$ cat config.mk
export PLATFORM = asap7
export DESIGN_NAME = famicom_bus_bridge
export DESIGN_NICKNAME = d
export VERILOG_FILES = /design/src/rtl/famicom_bus_bridge.sv
export SDC_FILE = /design/constraint.sdc
export NUM_CORES = 1
export LEC_CHECK = 0
export BUFFER_PORTS_ARGS = -buffer_cell BUFx2_ASAP7_75t_R
export CAP_MARGIN = 15
export CORE_MARGIN = 0.5
export CORE_UTILIZATION = 51
export CORNER = TC
export CTS_CLUSTER_SIZE = 16
export DETAILED_ROUTE_END_ITERATION = 16
export PLACE_DENSITY_LB_ADDON = 0.25
export RECOVER_POWER = 50
export SLEW_MARGIN = 20
export SYNTH_ARGS = -nofsm -noshare
export SYNTH_HDL_FRONTEND = slang
export SYNTH_SLANG_ARGS = --single-unit
export TNS_END_PERCENT = 5
$ cat constraint.sdc
# times in ps, capacitances in fF
create_clock -name master_clock -period 300 [get_ports master_clock]
set_input_delay 45 -clock master_clock [delete_from_list [all_inputs] [get_ports master_clock]]
set_output_delay 45 -clock master_clock [all_outputs]
set_load 3 [all_outputs]
$ cat src/rtl/famicom_bus_bridge.sv
// Bridges the MCU FSMC bus (NE1 = cartridge CPU space, NE2 = PPU space) onto the
// Famicom cartridge bus, generating M2 locally and issuing one ROMSEL pulse per access.
module famicom_bus_bridge #(
    parameter int M2_HALF         = 8,
    parameter int LATE_LIMIT      = 3,
    parameter int READ_WAIT       = 5,
    parameter int WRITE_WAIT      = 7,
    parameter int LEDS_TIMER_SIZE = 12
) (
    input  logic       master_clock,
    input  logic       nreset,
    input  logic       ne1,
    input  logic       ne2,
    input  logic       nwe,
    input  logic       noe,
    input  logic       a13,
    input  logic       a15,
    output logic       nwait,
    output logic       m2,
    output logic       romsel,
    output logic       cpu_rw,
    output logic       cpu_oe,
    output logic       cpu_dir,
    output logic       flash_oe,
    output logic       flash_we,
    output logic       ppu_rd,
    output logic       ppu_wr,
    output logic       ppu_oe,
    output logic       ppu_dir,
    output logic       na13,
    output logic [3:0] leds
);

    localparam int PW = $clog2(2 * M2_HALF);
    localparam int WW = $clog2(M2_HALF);
    localparam int TW = LEDS_TIMER_SIZE + 1;

    localparam logic [PW-1:0] PHASE_LAST = PW'(2 * M2_HALF - 1);
    localparam logic [PW-1:0] PHASE_HIGH = PW'(M2_HALF);
    localparam logic [PW-1:0] PHASE_LATE = PW'(LATE_LIMIT);
    localparam logic [WW-1:0] RD_LAST    = WW'(READ_WAIT - 1);
    localparam logic [WW-1:0] WR_LAST    = WW'(WRITE_WAIT - 1);
    localparam logic [TW-1:0] TIMER_MAX  = '1;

    typedef enum logic [2:0] {
        IDLE,
        ALIGN,
        SETUP,
        STROBE,
        DONE,
        TAIL
    } state_t;

    state_t          state_q, state_d;
    logic [PW-1:0]   phase_q, phase_d;
    logic            m2_q, m2_d;
    logic [WW-1:0]   wait_cnt_q, wait_cnt_d;
    logic            cpu_rw_q, cpu_rw_d;
    logic            cpu_oe_q, cpu_oe_d;
    logic            ne2_q;
    logic [1:0]      led_sel_q, led_sel_d;
    logic [TW-1:0]   led_timer_q, led_timer_d;

    logic ne1Active;
    logic isWr;
    logic busCycle;
    logic cpuEvent;
    logic ppuEvent;

    assign ne1Active = !ne1 && (!noe || !nwe);
    assign isWr      = !nwe;

    always_comb begin
        phase_d = (phase_q == PHASE_LAST) ? '0 : phase_q + PW'(1);
        m2_d    = (phase_d >= PHASE_HIGH);
    end

    // A held chip select parks in TAIL, so only a fresh access can reach STROBE again.
    always_comb begin
        state_d    = state_q;
        wait_cnt_d = wait_cnt_q;
        cpu_rw_d   = cpu_rw_q;
        cpu_oe_d   = cpu_oe_q;
        if (!ne1Active) begin
            state_d = IDLE;
        end else begin
            case (state_q)
                IDLE:   state_d = (!m2_q && (phase_q < PHASE_LATE)) ? SETUP : ALIGN;
                ALIGN:  if (phase_d == '0) state_d = SETUP;
                SETUP:  if (phase_d == PHASE_HIGH) state_d = STROBE;
                STROBE: begin
                    if (wait_cnt_q == (cpu_rw_q ? RD_LAST : WR_LAST)) begin
                        state_d = DONE;
                    end else begin
                        wait_cnt_d = wait_cnt_q + WW'(1);
                    end
                end
                DONE:   if (phase_d == '0) state_d = TAIL;
                TAIL:   state_d = TAIL;
                default: state_d = IDLE;
            endcase
        end
        if (state_d == IDLE) begin
            wait_cnt_d = '0;
            cpu_rw_d   = 1'b1;
            cpu_oe_d   = 1'b1;
        end else begin
            if (state_d == SETUP) cpu_oe_d = 1'b0;
            if ((state_d == SETUP || state_q == SETUP) && isWr) cpu_rw_d = 1'b0;
        end
    end

    // A PPU event overrides a CPU event landing on the same clock.
    always_comb begin
        cpuEvent    = (state_q == IDLE) && ne1Active;
        ppuEvent    = ne2_q && !ne2 && (!noe || !nwe);
        led_sel_d   = led_sel_q;
        led_timer_d = led_timer_q;
        if (ppuEvent) begin
            led_sel_d   = !noe ? 2'd2 : 2'd3;
            led_timer_d = '0;
        end else if (cpuEvent) begin
            led_sel_d   = isWr ? 2'd1 : 2'd0;
            led_timer_d = '0;
        end else if (led_timer_q != TIMER_MAX) begin
            led_timer_d = led_timer_q + TW'(1);
        end
    end

    always_ff @(posedge master_clock or negedge nreset) begin
        if (!nreset) begin
            state_q     <= IDLE;
            phase_q     <= '0;
            m2_q        <= 1'b0;
            wait_cnt_q  <= '0;
            cpu_rw_q    <= 1'b1;
            cpu_oe_q    <= 1'b1;
            ne2_q       <= 1'b1;
            led_sel_q   <= 2'd0;
            led_timer_q <= TIMER_MAX;
        end else begin
            state_q     <= state_d;
            phase_q     <= phase_d;
            m2_q        <= m2_d;
            wait_cnt_q  <= wait_cnt_d;
            cpu_rw_q    <= cpu_rw_d;
            cpu_oe_q    <= cpu_oe_d;
            ne2_q       <= ne2;
            led_sel_q   <= led_sel_d;
            led_timer_q <= led_timer_d;
        end
    end

    assign busCycle = m2_q && a15 && ne1Active && (state_q == STROBE || state_q == DONE);

    assign m2       = m2_q;
    assign cpu_rw   = cpu_rw_q;
    assign cpu_oe   = cpu_oe_q;
    assign cpu_dir  = !cpu_rw_q;
    assign romsel   = !busCycle;
    assign flash_oe = !(busCycle && cpu_rw_q);
    assign flash_we = !(busCycle && !cpu_rw_q);
    assign nwait    = !(ne1Active && state_q != DONE && state_q != TAIL);

    assign ppu_rd  = !(!ne2 && !noe);
    assign ppu_wr  = !(!ne2 && !nwe);
    assign ppu_oe  = !(!ne2 && ne1);
    assign ppu_dir = ppu_rd;
    assign na13    = !a13;

    assign leds = (led_timer_q != TIMER_MAX) ? 4'(4'b0001 << led_sel_q) : 4'b0000;

endmodule

# == After elaboration in Yosys (flattened, before gate mapping) ==
# Cells that the tools add are included.
# totals
in_bits,8
ff_bits,29
wordCells,96
# classes
add_sub_neg,3
n_eq_ne,13
n_reduce_logical,43
shifts,1
n_mux,25
magnitude_cmp,2
# ops
cell,n
2-to-1 mux 13 bit,3
2-to-1 mux 3 bit,9
case mux 3 bit (6 select lines),1
logical AND 1 bit,16
logical NOT 1 bit,14
adder 13 x 1 -> 13 bit (second input constant),1
inequality test 13 bit (second input constant),1
nonzero test 2 bit,5
equality test 3 x 2 -> 1 bit (second input constant),3
equality test 4 bit (second input constant),2
2-to-1 mux 2 bit,4
2-to-1 mux 4 bit,2
equality test 3 bit (second input constant),2
logical NOT 3 bit,2
2-to-1 mux 1 bit,6
inequality test 3 bit (second input constant),2
adder 4 x 1 -> 4 bit (second input constant),1
>= comparator 4 bit (second input constant),1
logical NOT 4 bit,1
less-than comparator 4 x 2 -> 1 bit (second input constant),1
left shift 1 x 2 -> 4 bit (first input constant),1
adder 3 x 1 -> 3 bit (second input constant),1
equality test 3 x 1 -> 1 bit (second input constant),1
equality test 3 bit,1
other kinds (4),6

# == Longest topological paths before layout ==
# Gate-level depths: netlist of the first run.
# logic_depth
depth_word,11
mapped_depth,6

# == Worst setup path before layout of the first run ==
# No wires, ideal clock.
# synth_path
kind,reg2out
start,register led_timer_q[0]
end,output leds[0]
path_slack_ps,-45.5
path_buffers,0
t_arrival_ps,300.5
stages_incl_launch_ff,6
required_time_ps,255.0
cell_sequence,DFFASRHQNx1 -> OR5x1 -> OR5x1 -> OR4x1 -> OR2x2 -> AND3x1
# synth_between
elab_chain_len,2
# synth_lines
item,line,text
from (decl),62,"logic [TW-1:0] led_timer_q, led_timer_d;"
from (signal assigned),150,led_timer_q <= led_timer_d;
inequality test 13 bit,171,assign leds = (led_timer_q != TIMER_MAX) ? 4'(4'b0001 << led_sel_q) : 4'b0000;
2-to-1 mux 4 bit,171,
to (decl),31,output logic [3:0] leds
# Every way passes these cells.

# == Worst setup path after layout of the first run ==
# layout_path
start,register led_timer_q[1]
end,output leds[2]
# The elaborated chain is that of the path after synthesis.

==> results.toml, run 1 <==
[die]
core_area_sq_um = 42.3
die_y_um = 7.61
ios = 25
die_w_um = 7.61
die_area_sq_um = 57.9
start_util_pct = 52.6
rows = 24

[critical_path]
critPathBufInv = 1
start_kind = "flip-flop"
slowest_delay_ps = 70
cp.required_ps = 255
critical_path_class = "flip-flop to output port"
crit_family = "simple AND/OR/NAND/NOR gates"
cp-end-kind = "output port"
r2r-end = "led_timer_q[4]$_DFFE_PN1P_"
critPathLaunch = "led_timer_q[1]$_DFFE_PN1P_"
reg2reg_depth = 7
worst-path-stages = 6
crit_chain = "OR5x1 -> OR5x1 -> OR4x1 -> OR2x2 -> AND3x2 -> BUFx6f"
r2r-start = "led_timer_q[1]$_DFFE_PN1P_"
crit_fanout = 4
cp_common_cell = "OR5x1"
crit_end = "leds[2]"
cp.arrival_ps = 332
cp_slowest_cell = "DFFASRHQNx1"
r2r_setup_slack_ps = -8

[sta]
slew_headroom_pct = 53.7
finalHoldViolCount = 0
max_freq_ghz = 2.66
setup_viol = 17
finClkSkew_ps = 5.70
period_needed_ps = 377
fin_crit_sh_pct = 126
worst_pin_slew_ps = 148
worst_slack_ps = -76.6
drv_slew = 0
worst_hold_slack_ps = 6.61
rsz0062_at_grt = "yes"
tns_ps = -398

[power_and_ir_drop]
switchingPower_uw = 69.4
combinationalPowerShare_pct = 32.1
ir_drop_uv = 2230
p_seq_share_pct = 42.2
power.density_nw_per_um2 = 7220
cell_internal_pwr_uw = 137
swShare_pct = 33.6
leakagePower_nw = 23.6
clkPwrFrac_pct = 25.7

[yosys]
syn_inst = 147
yosysWarningCount = 1
ys_seq_area_share_pct = 47.7
syn_area_per_cell_sq_um = 0.151
syn_area_sq_um = 22.3
synthArstFlopShare_pct = 100
synthDistinctLibCells = 27
synthFlopType = "DFFASRHQNx1"
synth-seq-cells = 28

[drt]
wl_per_cell_um = 1.38
dr.pass1.iters = 2
wirelength_um = 360
drt_iter0_drc = 31
avgViaCountPerCell = 6.12
ant_nets = 0
drc = 0
via_count = 1597

[clock_tree]
cts.path.max_buffers = 2
cts_buffers = 3
cts-root-buf = "BUFx2"
cts_num_sinks = 28
clk_latency_ps = 52
clk_pin_slew_ps = 47
h-tree-depth = 1
cts_tree = "built"

[final_layout]
areaGrowthSynthToFinish_pct = 28.4
fillCellCount = 215
fin_nets = 222
antenna_cells = 0
drive_above_1_share_pct = 43.7

[hold_path]
min_path_type = "input port to flip-flop"
hold_depth = 2

[outcome]
status = "complete, but fails checks"
violations = "setup timing"

[placed_design]
port-buffer-count = 24
place_hpwl_um = 279
place_congestion = 0.502

[global_routing]
grt_pass1_vias = 1525
grt-ovfl-total = 0
grt_first_pass_wirelength_um = 615
grt_max_degree = 29
track_usage_pct = 8.37

[job]
max-cap-violations = 0
Yosys cell counts, drive strengths merged (2+ instances only):
| library cell | instances | area (sq um) |
|---|---|---|
| DFFASRHQN | 28 | 10.6 |
| INV | 16 | 0.700 |
| OA21 | 13 | 1.33 |
| AND3 | 11 | 0.962 |
| OAI21 | 9 | 1.05 |
| XOR2 | 9 | 1.44 |
| OR2 | 8 | 0.700 |
| OR3 | 8 | 0.700 |
| AND2 | 7 | 0.612 |
| BUF | 5 | 0.379 |
| AO21 | 4 | 0.350 |
| OA211 | 4 | 0.467 |
| OR5 | 4 | 0.467 |
| AOI21 | 3 | 0.350 |
| OR4 | 3 | 0.306 |
| AND4 | 2 | 0.204 |
| NAND2 | 2 | 0.175 |
| NOR2 | 2 | 0.175 |
| XNOR2 | 2 | 0.321 |
metrics by stage:
stage,setup slack [ps],total power [mW],instance area [sq um],util (%),instances
global placement,-11.5,0.150,27.6,65.1,255
detailed placement,-13.9,0.151,27.6,65.1,255
global route,-88.2,0.213,28.6,67.5,261
CTS,-76.6,0.207,28.5,67.3,260
floorplan,-35.3,0.131,23.5,-,174
finish,-76.6,0.206,28.6,67.5,261
layout make-up:
| cell class | count | area, sq um | area share, % |
|---|---|---|---|
| Multi-Input combinational cell | 97 | 10.6 | 37.1 |
| Sequential cell | 28 | 10.6 | 37.1 |
| Clock buffer | 4 | 0.394 | 1.38 |
| Tie cell | 28 | 1.22 | 4.28 |
| Tap cell | 48 | 1.40 | 4.90 |
| Timing Repair Buffer | 40 | 3.65 | 12.7 |
| Inverter | 16 | 0.714 | 2.50 |
cells by family (layout without fill, tap and decap cells):
family	after synthesis	after routing	share of synthesized area (%)
simple gates	49	49	20.8
compound gates	37	37	18.6
flops	28	28	47.7
buf+inv	21	60	4.85
xor+xnor	11	11	7.92
other cells	1	28	0.196
repair_timing:
item                                    4_1_cts  5_1_grt
pin swaps                                     6        9
endpoints found under the setup margin       18       18
resized for setup                            14        1
setup buffers                                 0        1
hold buffers                                  1        0
hold endpoints to repair                      1        0
worst register-to-register path: cells and delay by family (launching register included):
family	cells	stage delay (ps)
compound gates	1	25
buf+inv	2	45
flops	1	70
simple gates	4	155
how the worst min path moves through the flow:
stage | from | to | slack (ps)
final | ne2 | ne2_q$_DFF_PN1_ | 7
after detailed placement | ne2 | ne2_q$_DFF_PN1_ | 55
after CTS | ne2 | ne2_q$_DFF_PN1_ | 7
after global placement | ne2 | ne2_q$_DFF_PN1_ | 55
after global routing | ne2 | ne2_q$_DFF_PN1_ | 4
after floorplan | nreset | cpu_oe$_DFFE_PN1P_ | 18
state kept, by name (all words and copies together) (netlist names):
| register | count |
|---|---|
| state_q | 3 |
| m2 | 1 |
| led_sel_q | 2 |
| cpu_oe | 1 |
| wait_cnt_q | 3 |
| ne2_q | 1 |
| cpu_rw | 1 |
| phase_q | 3 |
| led_timer_q | 13 |
placed cells by master (no fill, tap or decap), types with 8 or more instances in the layout:
| cell | netlist | layout |
|---|---|---|
| BUFx2 | 4 | 21 |
| TIEHIx1 | 1 | 28 |
| OAI21x1 | 9 | 9 |
| BUFx3 | 1 | 15 |
| OA21x2 | 13 | 13 |
| INVx1 | 16 | 15 |
| DFFASRHQNx1 | 28 | 28 |
| OR2x2 | 8 | 8 |
| XOR2x2 | 9 | 9 |
layer usage:
metal | GRT usage, % | vias to the layer above | routed length (um)
M7 | 0 | - | 0
M6 | 0 | 0 | 0
M5 | 2.52 | 0 | 12
M4 | 1.74 | 21 | 27
M3 | 18.7 | 87 | 198
M2 | 17.5 | 878 | 122
M1 | - | 611 | -
power groups by stage:
stage                     sequential [mW]  combinational, mW  clock (mW)
after floorplan                    0.0919             0.0391           0
after detailed placement           0.0899             0.0607           0
after global routing               0.0875             0.0693      0.0566
after CTS                          0.0871             0.0662      0.0542
final                              0.0871             0.0663      0.0531
after global placement             0.0895             0.0600           0
(Power assumes the default switching activity.)
==> run 2, diff against run 1 <==
Settings changed: CELL_PAD_IN_SITES_DETAIL_PLACEMENT set to 2, CELL_PAD_IN_SITES_GLOBAL_PLACEMENT set to 2, CORE_UTILIZATION 51 to 35, SLEW_MARGIN 20 to 10.
==> results.toml, run 2 (synthesized netlist as in run 1, its figures left out) <==
[final_layout]
fin_nets = 221
final_cell_mix = "DFFASRHQNx1, TIEHIx1, BUFx2"
fillCellCount = 388
areaGrowthSynthToFinish_pct = 29.3
final_cell_area_sq_um = 28.8
fin_util_pct = 46.6
top_register = "led_timer_q"
drive_above_1_share_pct = 43.4
antenna_cells = 0
largest_reg_flops = 13

[critical_path]
slowest_delay_ps = 69
r2r_setup_slack_ps = -5
critPathBufInv = 1
critPathLaunch = "led_timer_q[4]$_DFFE_PN1P_"
start_kind = "flip-flop"
crit_family = "simple AND/OR/NAND/NOR gates"
worst-path-stages = 6
cp_slowest_cell = "DFFASRHQNx1"
critical_path_class = "flip-flop to output port"
cp-end-kind = "output port"
crit_fanout = 4
cp.arrival_ps = 332
reg2reg_depth = 7
r2r-end = "led_timer_q[2]$_DFFE_PN1P_"
cp_common_cell = "OR5x1"
crit_chain = "OR5x1 -> OR5x1 -> OR4x1 -> OR2x2 -> AND3x2 -> BUFx6f"
cp.required_ps = 255
r2r-start = "led_timer_q[4]$_DFFE_PN1P_"

[hold_path]
min_to = "ne2_q$_DFF_PN1_"
min_path_type = "input port to flip-flop"
min_from = "ne2"
hold_depth = 2

[global_routing]
grt_max_degree = 29
grt_pass1_vias = 1590
track_usage_pct = 7.43
grt-ovfl-total = 0
grt_first_pass_wirelength_um = 744

[sta]
worst_slack_ps = -77.2
fin_crit_sh_pct = 126
drv_slew = 0
max_freq_ghz = 2.65
period_needed_ps = 377
slew_headroom_pct = 52.9
finClkSkew_ps = 5.56
worst_pin_slew_ps = 151
finalHoldViolCount = 0
setup_viol = 17
rsz0062_at_grt = "yes"

[power_and_ir_drop]
totalPowerFinal_uw = 208
leakagePower_nw = 23.4
ir_drop_uv = 1670
power.density_nw_per_um2 = 7230

[clock_tree]
clk_pin_slew_ps = 47
h-tree-depth = 1
cts_tree = "built"
cts.path.max_buffers = 2
cts_num_sinks = 28
clk_latency_ps = 52
cts_buffers = 3
cts_setup_buffers = 0
cts-root-buf = "BUFx2"

[drt]
via_count = 1595
wl_per_cell_um = 1.67
ant_nets = 0
drt-m2-wl_um = 166
wl_m4_um = 22
drc = 0
wl_m3_um = 247
wirelength_um = 450
drt_iter0_drc = 17
avgViaCountPerCell = 5.91
dr.pass1.iters = 2

[outcome]
violations = "setup timing"
status = "complete, but fails checks"

[placed_design]
place_area_sq_um = 27.8
port-buffer-count = 24
place_congestion = 0.533
place_hpwl_um = 360

[die]
die_y_um = 8.98
ios = 25
start_util_pct = 36.1
rows = 29
core_area_sq_um = 61.7
die_w_um = 8.98
die_area_sq_um = 80.6

[job]
max-cap-violations = 0
## run 2: cell count changes in the layout (fill, tap and decap cells not counted)
| cell | before | now |
|---|---|---|
| BUFx3 | 15 | 14 |
## run 2: worst max path at each step
| stage | end | slack [ps] |
|---|---|---|
| after global routing | leds[2] | -92 |
| final | leds[2] | -77 |
| after floorplan | leds[0] | -35 |
| after detailed placement | leds[2] | -17 |
| after CTS | leds[2] | -81 |
| after global placement | leds[0] | -14 |
## run 2: area by class of cell
class | count | area, sq um | area share [%]
Clock buffer | 4 | 0.394 | 1.37
Inverter | 16 | 0.714 | 2.48
Multi-Input combinational cell | 97 | 10.6 | 36.8
Sequential cell | 28 | 10.6 | 36.9
Tap cell | 58 | 1.69 | 5.87
Tie cell | 28 | 1.22 | 4.25
Timing Repair Buffer | 39 | 3.56 | 12.4
## run 2: metrics by stage
step | setup TNS (ps) | instances | hold slack [ps] | setup slack, ps
after floorplan | -336 | 174 | 18.3 | -35.3
after global placement | -54.7 | 265 | 54.9 | -13.8
after detailed placement | -70.1 | 265 | 56.0 | -17.5
after CTS | -419 | 270 | 7.58 | -81.5
after global routing | -591 | 270 | 6.18 | -92.2
final | -380 | 270 | 8.16 | -77.2
## run 2: repair_timing
action / 4_1_cts / 5_1_grt
hold endpoints to repair: 1 / 0
hold buffers: 1 / 0
gates resized for setup: 15 / 0
pin swaps: 11 / 0
endpoints found under the setup margin: 18 / 18
## run 2: routing by layer
metal / vias up / track usage [%] / part of all wire, %
M1: 609 / - / -
M2: 889 / 15.7 / 37
M3: 75 / 16.6 / 55
M4: 22 / 1.58 / 4.9
M5: 0 / 1.87 / 3.1
M6: 0 / 0 / 0
M7: - / 0 / 0
## run 2: power breakdown
group	leakage, nW	switching, mW	internal [mW]
clock	0.443	0.0324	0.0216
combinational	18.6	0.0322	0.0343
sequential	4.35	0.00638	0.0812
total	23.4	0.0710	0.137
==> run 3, diff against run 2 <==
Settings changed: CTS_BUF_LIST set to BUFx16f_ASAP7_75t_R.
==> results.toml, run 3 (synthesized netlist as in run 1, its figures left out) <==
[final_layout]
stdcell_count = 270
antenna_cells = 0
final_cell_area_sq_um = 29.3
largest_reg_flops = 13
fillCellCount = 390
areaGrowthSynthToFinish_pct = 31.8
top_register = "led_timer_q"
final_cell_mix = "DFFASRHQNx1, TIEHIx1, BUFx2"
fin_nets = 221
drive_above_1_share_pct = 43.4

[clock_tree]
cts_tree = "built"
h-tree-depth = 1
cts-root-buf = "BUFx16f"
clk_pin_slew_ps = 13
cts.path.max_buffers = 2
hold_buffers = 0
cts_num_sinks = 28
clk_latency_ps = 38
cts_buffers = 3

[placed_design]
pre_cts_ws_ps = -17.5
dp.cells = 265
port-buffer-count = 24
place_area_sq_um = 27.8
place_congestion = 0.533
place_hpwl_um = 360

[sta]
period_needed_ps = 354
setup_viol = 14
worst_pin_slew_ps = 151
fin_crit_sh_pct = 118
finalHoldViolCount = 0
rsz0062_at_grt = "yes"
max_freq_ghz = 2.83
finClkSkew_ps = 2.54
worst_slack_ps = -53.7
drv_slew = 0
slew_headroom_pct = 52.8

[die]
die_w_um = 8.98
start_util_pct = 36.1
core_area_sq_um = 61.7
die_y_um = 8.98
rows = 29
die_area_sq_um = 80.6
ios = 25

[drt]
ant_nets = 0
wl_per_cell_um = 1.69
drc = 0
wl_m4_um = 18
drt-m2-wl_um = 170
dr.pass1.iters = 2
drt_iter0_drc = 34
wl_m3_um = 252
via_count = 1603
avgViaCountPerCell = 5.94
wirelength_um = 457

[global_routing]
grtUsagem2_pct = 16.1
grt_first_pass_wirelength_um = 751
grt_pass1_vias = 1605
busiest_layer = "M3"
grt-ovfl-total = 0
m3_usage_pct = 16.6
track_usage_pct = 7.57
grt_max_degree = 29
m4_usage_pct = 1.42

[power_and_ir_drop]
power.density_nw_per_um2 = 9030
ir_drop_uv = 2780
leakagePower_nw = 24.3

[critical_path]
slowest_delay_ps = 59
crit_fanout = 4
cp-end-kind = "output port"
cp_common_cell = "OR5x1"
crit_chain = "OR5x1 -> OR5x1 -> OR4x1 -> OR2x2 -> AND3x2 -> BUFx6f"
cp.required_ps = 255
cp_slowest_cell = "DFFASRHQNx1"
start_kind = "flip-flop"
critical_path_class = "flip-flop to output port"
cp.arrival_ps = 309

[job]
max-cap-violations = 0

[outcome]
violations = "setup timing"
status = "complete, but fails checks"

[hold_path]
min_path_type = "input port to flip-flop"
## run 3: cell count changes in the layout (fill, tap and decap cells not counted), sizes merged
cell / change
INV: +1
BUF: -1
## run 3: power by group
group / switching (mW) / internal, mW / leakage (nW)
Sequential: 0.00643 / 0.0826 / 4.35
Clock: 0.0393 / 0.0703 / 1.59
Combinational: 0.0322 / 0.0341 / 18.3
## run 3: through the flow
step | power (mW) | utilization [%] | hold WS (ps) | TNS [ps]
6_report | 0.265 | 47.5 | 13.5 | -226
5_1_grt | 0.273 | 47.5 | 14.1 | -397
4_1_cts | 0.267 | 47.3 | 14.5 | -246
3_5_place_dp | 0.152 | 45.1 | 56.0 | -70.1
3_3_place_gp | 0.150 | 45.1 | 54.9 | -54.7
2_1_floorplan | 0.131 | - | 18.3 | -336
## run 3: layout make-up
type                            count  area (sq um)  area share [%]
Timing Repair Buffer               39          3.48            11.9
Sequential cell                    28          10.6            36.2
Tie cell                           28          1.22            4.17
Inverter                           16         0.714            2.43
Clock buffer                        3         0.962            3.28
Tap cell                           58          1.69            5.76
Clock inverter                      1        0.0583           0.199
Multi-Input combinational cell     97          10.6            36.1
## run 3: per-layer routing
metal / up-vias / share of wire, %
M7: - / 0
M6: 0 / 0
M5: 0 / 3.5
M4: 23 / 3.9
M3: 59 / 55
M2: 912 / 37
M1: 609 / -
## run 3: final timing paths
kind	from	end	slack, ps	cells after the start
min in group asynchronous	nreset	led_sel_q[1]$_DFFE_PN0P_	34	1
worst max-delay path	led_timer_q[4]$_DFFE_PN1P_	leds[2]	-54	6
worst min-delay path	ne2	ne2_q$_DFF_PN1_	14	1
max in group asynchronous	nreset	led_timer_q[4]$_DFFE_PN1P_	196	1
worst max register to register	led_timer_q[4]$_DFFE_PN1P_	led_timer_q[2]$_DFFE_PN1P_	-3	7
worst min register to register	cpu_oe$_DFFE_PN1P_	cpu_oe$_DFFE_PN1P_	58	1
## run 3: repair_timing
action                                  4_1_cts  5_1_grt
pin swaps                                     9        2
resized for setup                            10        2
hold endpoints to repair                      0        0
endpoints found under the setup margin       17       17
setup buffers                                 0        1
## run 3: critical path: cells and delay by family, from the launching register on
| kind | cells | cell delay [ps] |
|---|---|---|
| DFF | 1 | 59 |
| and+or+nand+nor | 5 | 193 |
| buffers and inverters | 1 | 18 |
